File: src/rtl/r4_pkg.sv
// Shared types and constants for the sequential radix-4 transform engine.
package r4_pkg;

    localparam int R4_W = 4;

    typedef enum logic [1:0] {
        IDLE,
        COMP,
        HOLD
    } state_t;

    typedef logic [1:0] bin_t;

endpackage

File: src/rtl/r4_bin_calc.sv
// Combinational radix-4 single-bin evaluator (forward or inverse), modulo 2^W.
module r4_bin_calc
    import r4_pkg::*;
#(
    parameter int W = R4_W
) (
    input  logic [W-1:0] xr0,
    input  logic [W-1:0] xi0,
    input  logic [W-1:0] xr1,
    input  logic [W-1:0] xi1,
    input  logic [W-1:0] xr2,
    input  logic [W-1:0] xi2,
    input  logic [W-1:0] xr3,
    input  logic [W-1:0] xi3,
    input  bin_t         k,
    input  logic         inv,
    output logic [W-1:0] re,
    output logic [W-1:0] im
);

    // Inverse swaps the odd bins, so flip k[1] for odd k when inv is set.
    bin_t k_eff;
    assign k_eff = {k[1] ^ (inv & k[0]), k[0]};

    always_comb begin
        re = '0;
        im = '0;
        case (k_eff)
            2'd0: begin
                re = xr0 + xr1 + xr2 + xr3;
                im = xi0 + xi1 + xi2 + xi3;
            end
            2'd1: begin
                re = xr0 + xi1 - xr2 - xi3;
                im = xi0 - xr1 - xi2 + xr3;
            end
            2'd2: begin
                re = xr0 - xr1 + xr2 - xr3;
                im = xi0 - xi1 + xi2 - xi3;
            end
            default: begin
                re = xr0 - xi1 - xr2 + xi3;
                im = xi0 + xr1 - xi2 - xr3;
            end
        endcase
    end

endmodule

File: src/rtl/r4_idft_seq.sv
// Sequential radix-4 DFT/IDFT engine: loads one 4-sample block, streams four bins.
module r4_idft_seq
    import r4_pkg::*;
#(
    parameter int W = R4_W
) (
    input  logic         wb_clk_i,
    input  logic         wb_rst_i,
    input  logic         in_valid,
    output logic         in_ready,
    input  logic         inv,
    input  logic [W-1:0] xr0,
    input  logic [W-1:0] xi0,
    input  logic [W-1:0] xr1,
    input  logic [W-1:0] xi1,
    input  logic [W-1:0] xr2,
    input  logic [W-1:0] xi2,
    input  logic [W-1:0] xr3,
    input  logic [W-1:0] xi3,
    output logic         out_valid,
    input  logic         out_ready,
    output logic [W-1:0] out_re,
    output logic [W-1:0] out_im,
    output logic [1:0]   out_bin,
    output logic         out_last,
    output logic         busy
);

    state_t              state, state_nx;
    bin_t                k;
    logic                inv_q;
    logic [3:0][W-1:0]   xr_q, xi_q;
    logic [W-1:0]        bin_re, bin_im;

    r4_bin_calc #(.W(W)) u_calc (
        .xr0 (xr_q[0]),
        .xi0 (xi_q[0]),
        .xr1 (xr_q[1]),
        .xi1 (xi_q[1]),
        .xr2 (xr_q[2]),
        .xi2 (xi_q[2]),
        .xr3 (xr_q[3]),
        .xi3 (xi_q[3]),
        .k   (k),
        .inv (inv_q),
        .re  (bin_re),
        .im  (bin_im)
    );

    always_ff @(posedge wb_clk_i) begin
        if (wb_rst_i) state <= IDLE;
        else          state <= state_nx;
    end

    always_comb begin
        state_nx  = state;
        in_ready  = 1'b0;
        out_valid = 1'b0;
        busy      = (state != IDLE);
        case (state)
            IDLE: begin
                in_ready = !wb_rst_i;
                if (in_valid) state_nx = COMP;
            end
            COMP: state_nx = HOLD;
            HOLD: begin
                out_valid = 1'b1;
                if (out_ready) state_nx = (k == 2'd3) ? IDLE : COMP;
            end
            default: state_nx = IDLE;
        endcase
    end

    always_ff @(posedge wb_clk_i) begin
        if (wb_rst_i) begin
            k        <= '0;
            inv_q    <= 1'b0;
            xr_q     <= '0;
            xi_q     <= '0;
            out_re   <= '0;
            out_im   <= '0;
            out_bin  <= '0;
            out_last <= 1'b0;
        end else begin
            if (state == IDLE && in_valid) begin
                k     <= '0;
                inv_q <= inv;
                xr_q  <= {xr3, xr2, xr1, xr0};
                xi_q  <= {xi3, xi2, xi1, xi0};
            end
            if (state == COMP) begin
                out_re   <= bin_re;
                out_im   <= bin_im;
                out_bin  <= k;
                out_last <= (k == 2'd3);
            end
            if (state == HOLD && out_ready && k != 2'd3) k <= k + 2'd1;
        end
    end

endmodule

File: config.mk
export PLATFORM = ihp-sg13g2
export DESIGN_NAME = r4_idft_seq
export DESIGN_NICKNAME = d
export VERILOG_FILES = /design/src/rtl/r4_pkg.sv /design/src/rtl/r4_bin_calc.sv /design/src/rtl/r4_idft_seq.sv
export SDC_FILE = /design/constraint.sdc
export NUM_CORES = 1
export LEC_CHECK = 0
export BUFFER_PORTS_ARGS = -buffer_cell sg13g2_buf_2
export CAP_MARGIN = 10
export CORE_ASPECT_RATIO = 1.2
export CORE_UTILIZATION = 35
export CTS_BUF_LIST = sg13g2_buf_8 sg13g2_buf_16
export DETAILED_ROUTE_END_ITERATION = 8
export PLACE_DENSITY = 0.53
export SLEW_MARGIN = 40
export SYNTH_ARGS = -nofsm -noshare
export SYNTH_HDL_FRONTEND = slang
export SYNTH_HIERARCHICAL = 1
export SYNTH_SLANG_ARGS = --single-unit
File: constraint.sdc
create_clock -name wb_clk_i -period 2.6 [get_ports wb_clk_i]
set_input_delay 0.26 -clock wb_clk_i [delete_from_list [all_inputs] [get_ports wb_clk_i]]
set_output_delay 0.26 -clock wb_clk_i [all_outputs]
set_load 0.05 [all_outputs]
==> results of run 1 <==
-- area by class of cell --
class | instances | area [um^2]
inverter | 14 | 90.7
sequential | 48 | 2350
tie | 48 | 348
multi-input combinational | 562 | 5660
clock buffer | 9 | 212
timing repair buffer | 123 | 989
fill | 1672 | 15000
-- worst reg2reg max path: stages (launching register included) --
cell	delay [ns]
dfrbpq_1	0.29
buf_1	0.21
a21oi_1	0.12
o21ai_1	0.18
mux2_1	0.20
nor4_1	0.15
xor2_1	0.18
xnor2_1	0.14
nand2_1	0.08
nand3_1	0.08
nand2_1	0.07
a21oi_1	0.07
-- cell families after synthesis --
logic type | Yosys count | synth area share (%)
other cells | 1 | 0.0815
mux | 5 | 1.02
compound gates | 200 | 22.1
simple gates | 269 | 26.0
buf+inv | 78 | 10.0
xor+xnor | 88 | 14.3
flops | 48 | 26.4
-- cells in the mapped netlist --
library cell and instances:
nor2_2 1, a21oi_1 81, nor3_1 6, and2_1 7, nor2_1 53, a21o_1 9
a221oi_1 17, a21oi_2 1, buf_2 28, a22oi_1 13, or2_1 13, tiehi 1
nand4_1 11, xnor2_1 68, and4_1 1, buf_4 6, dfrbpq_1 48, inv_8 1
nand2_1 61, and3_1 3, buf_8 15, nand2b_1 23, inv_1 12, mux2_1 5
nor4_1 4, inv_2 1, buf_1 15, xor2_1 20, nand3_1 52, o21ai_1 79
nor2b_2 2, or3_1 3, nand3b_1 6, nor2b_1 23
-- where the power goes --
| group | switching, W | internal, W | total, W |
|---|---|---|---|
| clock | 0.000194 | 0.000255 | 0.000449 |
| sequential | 0.0000367 | 0.00106 | 0.00110 |
| combinational | 0.000477 | 0.000316 | 0.000793 |
| total | 0.000708 | 0.00163 | 0.00234 |
-- per-stage QoR --
step	instances	hold WS [ns]	total power [W]	cell area (um^2)	utilization (%)
after global routing	804	0.236	0.00248	9650	39.1
final	804	0.256	0.00234	9650	39.1
after detailed placement	795	0.292	0.00190	9430	38.3
after CTS	804	0.238	0.00236	9650	39.1
after global placement	795	0.285	0.00189	9430	38.3
after floorplan	736	0.282	0.00175	9250	-
-- worst min-delay path by stage --
stage	startpoint	to	slack, ns	cells after the start
floorplan	xi_q[2]	xi_q[2]	0.28	2
global placement	out_bin[0]	out_bin[0]	0.28	2
detailed placement	out_re[1]	out_re[1]	0.29	2
CTS	xi3[3]	xi_q[15]	0.24	3
global route	xi1[2]	xi_q[6]	0.24	3
finish	xi3[0]	xi_q[12]	0.26	3
-- registers in the layout, summed over array words and instances, names as in the netlist --
name,count
inv_q,1
k,2
out_bin,2
out_im,4
out_last,1
out_re,4
state,2
xi_q,16
xr_q,16
-- metal layers --
metal	vias to the layer above	wire length, um	GRT usage [%]
Metal3	148	8330	10.6
Metal4	2	753	0.352
Metal2	2267	10800	18.4
Metal5	-	6	0
Metal1	2599	-	-
==> results by group, run 1 <==
Routing
  • Final ANT Viol Nets: 0
  • Routed WL: 19900 um
  • Number of vias per cell: 6.24
  • Vias after detailed routing: 5016
  • Pre-antenna DRT Iters: 5
  • DR iter-0 viols: 324
  • Post-route DRC: 0
  • WL per Instance: 24.8 um

Critical path
  • Worst setup path start: xi_q[5]
  • R2r worst-path depth: 11
  • CP max-delay cell: dfrbpq_1
  • CP Launch Type: flop
  • CP Max Fanout: 8
  • CP cell instances: buf_1, a21oi_1, o21ai_1, mux2_1, nor4_1, xor2_1, xnor2_1, nand2_1, nand3_1, nand2_1, a21oi_1
  • CP Depth: 11
  • Reg2Reg Launch Point: xi_q[5]
  • WP buf/inv: 1
  • Critical R2R Capture: out_im[3]
  • Slowest cell delay on critical path: 0.29 ns
  • Setup Crit Path Kind: flop to flop
  • WP data arrival: 1.93 ns
  • WP data required: 2.65 ns
  • CP endpoint kind: flop
  • Crit path max-delay family: simple AND/OR/NAND/NOR gates
  • R2r setup slk: 0.72 ns
  • Crit path capture: out_im[3]

STA
  • Clk_skew: 0.00450 ns
  • Tightest Pin Transition: 0.443 ns
  • Tmin final: 1.88 ns
  • Final period utilization: 72.2%
  • FMAX: 532 MHz
  • Slew headroom: 82.3%
  • TNS Setup: 0 ns
  • Final worst slack: 0.722 ns
  • Setup violators final: 0
  • Final Slew Violations: 0
  • Unrepaired setup endpoints after global routing: no
  • Max-fanout violation count: 0
  • Final hold violation count: 0

Logic synthesis
  • Syn Area/Cell: 12.9 um^2
  • Yosys reg bits: 48
  • Top-area cell type share of the netlist area: 26.4%
  • Sequential share of the synthesized area: 26.4%
  • Warnings, synthesis: 4
  • Synth area leader: dfrbpq_1
  • Synthesized area: 0.00891 mm^2
  • Cell count after synthesis: 689
  • Main area contributors after synthesis: dfrbpq_1 26%, xnor2_1 11%, a21oi_1 8.2%
  • Synth unique cells: 34

Clock tree
  • Root buffer cell: buf_8
  • Clock buffer depth: 2
  • Setup bufs post-CTS: 0
  • CTS clk-pin slew, worst paths: 0.03 ns
  • Clock buffer count from CTS: 9
  • CTS tree: done
  • Post-CTS sizing: 0
  • Clk Latency, worst-skew pair: 0.18 ns
  • Number of H-tree levels: 3
  • CTS Sinks: 48
  • Cts hold-fix bufs: 0

GRT
  • Tot GR Track Use: 7.09%
  • First-pass GRT wire length: 31500 um
  • Largest net degree at the start of global routing: 9
  • Initial antenna violation count: 0
  • Vias in the first global route: 4939
  • GR Overflow Total: 0

Floorplanning
  • Well Taps: 0
  • Num rows: 45
  • IO Pins: 51
  • Die Wd: 181 um
  • Total core area: 0.0247 mm^2
  • Die H: 210 um
  • Initial Util: 36.1%
  • Area of the die: 0.0379 mm^2

Cells and area
  • Ratio of cells with drive above 1 in the final layout: 8.46%
  • N_diodes: 0
  • Commonest cells after routing, fill and taps aside: 81 x a21oi_1, 79 x o21ai_1, 70 x buf_1
  • Final nets: 843
  • Area grow syn2layout: 8.29%
  • Commonest non-fill, non-tap cell in the layout: a21oi_1

Flow run
  • Max cap viols: 0

Place
  • IO buf count: 50
  • RD Place Congestion: 0.511
  • Pre-CTS setup slack: 0.698 ns
  • Dpl hpwl: 16500 um

Run status
  • Status: completed

Pwr
  • P_leak: 961 nW
  • Pwr/cell area: 243 mW/mm^2
  • Peak supply drop: 5.61 mV

Min path
  • Hold Path Class: primary input to flop
No activity file was read; power rests on OpenSTA's default activity.
==> run 2, diff against run 1 <==
==> constraint.sdc (replaced) <==
create_clock -name wb_clk_i -period 1.8 [get_ports wb_clk_i]
set_input_delay 0.18 -clock wb_clk_i [delete_from_list [all_inputs] [get_ports wb_clk_i]]
set_output_delay 0.18 -clock wb_clk_i [all_outputs]
set_load 0.05 [all_outputs]
==> run 2 against run 1 <==
  * Clock-buffer cell count is the same
  * Clock skew grew 0.0011 ns
  * Worst hold slack lost 0.079 ns
  * Register-to-register slack lost 0.60 ns
  * First-iteration DRC count grew 0.62%
  * Highest routed layer is now Metal4
==> results by group, run 2 (same netlist as run 1, synthesis figures left out) <==
STA
  • Final hold violation count: 0
  • Setup violators final: 0
  • Final period utilization: 93.2%
  • FMAX: 596 MHz
  • Slew headroom: 89.1%
  • WHS: 0.177 ns
  • Clk_skew: 0.00557 ns
  • Max-fanout violation count: 0
  • Final Slew Violations: 0
  • Tmin final: 1.68 ns
  • Tightest Pin Transition: 0.274 ns

Critical path
  • CP Max Fanout: 6
  • Worst setup path start: xi_q[10]
  • Reg2Reg Launch Point: xi_q[10]
  • R2r worst-path depth: 11
  • CP max-delay cell: dfrbpq_1
  • WP data arrival: 1.72 ns
  • Critical Path Most Common Cell: nand2_1
  • CP cell instances: buf_1, inv_1, o21ai_1, mux2_1, nor4_2, xor2_1, xnor2_1, nand2_1, nand3_1, nand2_1, a21oi_1
  • CP Launch Type: flop
  • Setup Crit Path Kind: flop to flop
  • WP data required: 1.84 ns
  • Crit path capture: out_im[3]
  • R2r setup slk: 0.12 ns
  • Slowest cell delay on critical path: 0.26 ns
  • Critical R2R Capture: out_im[3]
  • CP endpoint kind: flop

Floorplanning
  • Die H: 210 um
  • Area of the die: 0.0379 mm^2
  • Initial Util: 36.1%
  • Num rows: 45
  • IO Pins: 51
  • Well Taps: 0
  • Total core area: 0.0247 mm^2
  • Die Wd: 181 um

Clock tree
  • Clock buffer depth: 2
  • CTS Sinks: 48
  • Clock buffer count from CTS: 9
  • CTS clk-pin slew, worst paths: 0.03 ns
  • Clk Latency, worst-skew pair: 0.18 ns
  • CTS tree: done
  • Number of H-tree levels: 3
  • Root buffer cell: buf_8

Min path
  • Hold Startpoint: xi2[3]
  • Hold Path Class: primary input to flop

GRT
  • Vias in the first global route: 4936
  • Largest net degree at the start of global routing: 9
  • First-pass GRT wire length: 31200 um
  • Tot GR Track Use: 6.98%
  • GR Overflow Total: 0
  • Initial antenna violation count: 0

Pwr
  • Gate power share: 35.1%
  • Sw power: 0.00103 W
  • Pwr/cell area: 341 mW/mm^2
  • Peak supply drop: 3.11 mV
  • P_leak: 939 nW
  • Switching share of power: 30.0%
  • Internal: 0.00241 W
  • Clock share of power: 18.6%
  • Reg power frac: 46.3%
  • Total power: 0.00344 W

Routing
  • Vias after detailed routing: 5061
  • Routed WL: 19900 um
  • DR iter-0 viols: 326
  • Pre-antenna DRT Iters: 4
  • Post-route DRC: 0
  • WL per Instance: 23.5 um
  • Final ANT Viol Nets: 0
  • Number of vias per cell: 5.97

Place
  • Placed insts: 827
  • IO buf count: 50
  • RD Place Congestion: 0.509
  • Dpl hpwl: 16500 um
  • Area after DPL: 0.00969 mm^2

Cells and area
  • N_diodes: 0
  • Commonest non-fill, non-tap cell in the layout: buf_1
  • Area grow syn2layout: 13.2%
  • Fin area: 0.0101 mm^2
  • Final core utilization: 40.9%
  • Largest regs: xi_q: 16 flops, xr_q: 16 flops
  • Non-Filler Instances: 848
  • Commonest cells after routing, fill and taps aside: 95 x buf_1, 80 x a21oi_1, 79 x o21ai_1
  • Ratio of cells with drive above 1 in the final layout: 11.7%
  • Final nets: 887

Run status
  • Status: completed

Flow run
  • Max cap viols: 0
[run 2: cell count changes in the layout (fill, tap and decap cells not counted), sizes merged]
cell	change
buf	+44
[run 2: what timing repair did]
item,CTS,global route
gates resized for setup,0,27
setup buffers,0,13
hold buffers,0,0
endpoints found under the setup margin,0,3
[run 2: per-layer routing]
layer | routed length (um) | vias to the layer above | share of wire (%) | GRT usage, %
Metal2 | 10800 | 2265 | 54 | 18.2
Metal5 | 0 | - | 0 | 0
Metal3 | 8360 | 113 | 42 | 10.5
Metal4 | 759 | 0 | 3.8 | 0.0587
Metal1 | - | 2683 | - | -
[run 2: worst max-delay path, delay by kind of cell (launching register included)]
kind,cells,cell delay [ns]
AOI/OAI and AO/OA,2,0.15
xor gates and xnor gates,2,0.36
buffers and inverters,2,0.24
DFF,1,0.26
muxes,1,0.21
and+or+nand+nor,4,0.32
[run 2: layout make-up]
type	count	area, um^2
Fill cell	1649	14600
Multi-Input combinational cell	562	5700
Sequential cell	48	2360
Timing Repair Buffer	167	1370
Tie cell	48	348
Clock buffer	9	212
Inverter	14	90.7
[run 2: stage by stage]
stage	TNS [ns]	setup WS (ns)
finish	0	0.123
global route	-0.0193	-0.0193
CTS	0	0.0106
detailed placement	0	0.0243
global placement	0	0.0599
floorplan	0	0.351
[run 2: power by group through the flow]
stage / clock network, W / logic [W] / registers, W
floorplan: 0 / 0.000925 / 0.00160
global route: 0.000699 / 0.00133 / 0.00160
detailed placement: 0 / 0.00118 / 0.00160
CTS: 0.000663 / 0.00118 / 0.00159
finish: 0.000641 / 0.00121 / 0.00159
global placement: 0 / 0.00116 / 0.00160
[run 2: how the worst min path moves through the flow]
stage / end / slack, ns / cells past startpoint
after CTS: xr_q[15] / 0.16 / 3
after detailed placement: out_im[0] / 0.29 / 2
final: xi_q[11] / 0.18 / 3
after global routing: xr_q[15] / 0.15 / 3
after floorplan: xi_q[2] / 0.28 / 2
after global placement: out_last / 0.29 / 2
==> run 3, diff against run 2 <==
==> constraint.sdc (replaced) <==
create_clock -name wb_clk_i -period 2 [get_ports wb_clk_i]
set_input_delay 0.2 -clock wb_clk_i [delete_from_list [all_inputs] [get_ports wb_clk_i]]
set_output_delay 0.2 -clock wb_clk_i [all_outputs]
set_load 0.05 [all_outputs]
==> run 3 against run 2 <==
  * Wire length is 2.2% lower
  * Critical path type unchanged
  * Core utilization is 1.4 points lower
  * Combinational power is 15% lower
  * Clock power is 9.5% lower
  * Largest cell class unchanged
  * Largest power group unchanged
==> results by group, run 3 (same netlist as run 1, synthesis figures left out) <==
Floorplanning
  • Total core area: 0.0247 mm^2
  • Die Wd: 181 um
  • Initial Util: 36.1%
  • Die H: 210 um
  • IO Pins: 51
  • Well Taps: 0
  • Num rows: 45
  • Area of the die: 0.0379 mm^2

Run status
  • Status: completed

STA
  • TNS Setup: 0 ns
  • WHS: 0.198 ns
  • Unrepaired setup endpoints after global routing: no
  • Setup violators final: 0
  • Final period utilization: 88.2%
  • Max-fanout violation count: 0
  • FMAX: 567 MHz
  • Final worst slack: 0.235 ns
  • Final Slew Violations: 0
  • Clk_skew: 0.00403 ns
  • Slew headroom: 86.4%
  • Tmin final: 1.76 ns
  • Final hold violation count: 0
  • Tightest Pin Transition: 0.341 ns

Min path
  • Hold Startpoint: xi3[3]
  • Worst hold path depth: 3
  • Hold Path Class: primary input to flop
  • Worst hold path endpoint: xi_q[15]

Cells and area
  • Final nets: 854
  • Commonest cells after routing, fill and taps aside: 81 x a21oi_1, 80 x buf_1, 79 x o21ai_1
  • Area grow syn2layout: 9.21%
  • Commonest non-fill, non-tap cell in the layout: a21oi_1
  • Fin area: 0.00973 mm^2
  • N_diodes: 0
  • Largest regs: xi_q: 16 flops, xr_q: 16 flops
  • Ratio of cells with drive above 1 in the final layout: 8.47%
  • Fillers: 1644
  • Non-Filler Instances: 815

Place
  • RD Place Congestion: 0.513
  • IO buf count: 50
  • Placed insts: 806
  • Pre-CTS setup slack: 0.226 ns
  • Area after DPL: 0.00952 mm^2
  • Dpl hpwl: 16500 um

Pwr
  • Internal: 0.00213 W
  • Sw power: 0.000906 W
  • Clock share of power: 19.1%
  • Reg power frac: 47.1%
  • Pwr/cell area: 312 mW/mm^2
  • Peak supply drop: 2.90 mV
  • Gate power share: 33.8%
  • P_leak: 958 nW
  • Switching share of power: 29.8%

Critical path
  • R2r worst-path depth: 11
  • Setup Crit Path Kind: flop to flop
  • Worst setup path start: xi_q[9]
  • CP Launch Type: flop
  • CP endpoint kind: flop
  • WP buf/inv: 1
  • Critical R2R Capture: out_im[2]
  • Slowest cell delay on critical path: 0.26 ns
  • CP Max Fanout: 8
  • Reg2Reg Launch Point: xi_q[9]
  • Critical Path Most Common Cell: xnor2_1
  • Crit path max-delay family: XOR/XNOR gates
  • R2r setup slk: 0.24 ns
  • WP data required: 2.06 ns
  • CP cell instances: buf_1, xnor2_1, xnor2_1, a21oi_1, nor2_1, xnor2_1, nor4_1, a221oi_1, nand3_1, nand2_1, a21oi_1
  • WP data arrival: 1.82 ns
  • CP max-delay cell: xnor2_1

Routing
  • Metal4 wire length: 709 um
  • Vias after detailed routing: 4958
  • Pre-antenna DRT Iters: 4
  • DR WL Metal3: 7950 um
  • Metal2 wire length: 10800 um
  • Post-route DRC: 0
  • Routed WL: 19500 um
  • Number of vias per cell: 6.08
  • DR iter-0 viols: 318
  • WL per Instance: 23.9 um
  • Final ANT Viol Nets: 0

Clock tree
  • Clk Latency, worst-skew pair: 0.18 ns
  • Number of H-tree levels: 3
  • Clock buffer count from CTS: 9
  • CTS clk-pin slew, worst paths: 0.03 ns
  • Clock buffer depth: 2
  • Root buffer cell: buf_8
  • Cts hold-fix bufs: 0
  • Post-CTS sizing: 0
  • CTS Sinks: 48
  • CTS tree: done
  • Setup bufs post-CTS: 0

GRT
  • Initial antenna violation count: 0
  • GR Overflow Total: 0
  • First-pass GRT wire length: 30800 um
  • Tot GR Track Use: 6.91%
  • Vias in the first global route: 4819
  • Largest net degree at the start of global routing: 9

Flow run
  • Max cap viols: 0
[run 3: changes by cell type in the layout (fill, tap and decap cells not counted), sizes merged]
cell | previous run | this run
buf | 176 | 143
[run 3: power groups by stage]
stage | clock network (W) | registers (W) | logic, W
after global routing | 0.000630 | 0.00144 | 0.00114
after floorplan | 0 | 0.00144 | 0.000833
after detailed placement | 0 | 0.00144 | 0.00103
final | 0.000580 | 0.00143 | 0.00103
after global placement | 0 | 0.00144 | 0.00102
after CTS | 0.000600 | 0.00143 | 0.00103
[run 3: tightest hold or removal path: stages]
cell and delay [ns]:
buf_2 0.06, nand3_1 0.03, a21oi_1 0.05
[run 3: stage by stage]
step	total power, W	util (%)
2_1_floorplan	0.00227	-
3_3_place_gp	0.00246	38.6
3_5_place_dp	0.00247	38.6
4_1_cts	0.00306	39.5
5_1_grt	0.00320	39.5
6_report	0.00304	39.5
[run 3: layer usage]
layer	vias to the layer above	track usage (%)	share of wire, %
Metal5	-	0	0.051
Metal3	127	9.98	41
Metal1	2615	-	-
Metal4	2	0.223	3.6
Metal2	2214	18.5	56
[run 3: area by class of cell]
class                           instances  area, um^2  area share, %
Clock buffer                            9         212           2.18
Inverter                               14        90.7          0.932
Multi-Input combinational cell        562        5660           58.1
Sequential cell                        48        2350           24.2
Tie cell                               48         348           3.58
Timing Repair Buffer                  134        1070           11.0
[run 3: worst max-delay path by stage]
stage                      to  slack, ns  cells past startpoint
floorplan           out_im[3]       0.55                     11
global placement    out_im[2]       0.22                     11
detailed placement  out_im[2]       0.23                     11
CTS                 out_im[2]       0.21                     11
global route        out_im[2]       0.03                     11
finish              out_im[2]       0.24                     11
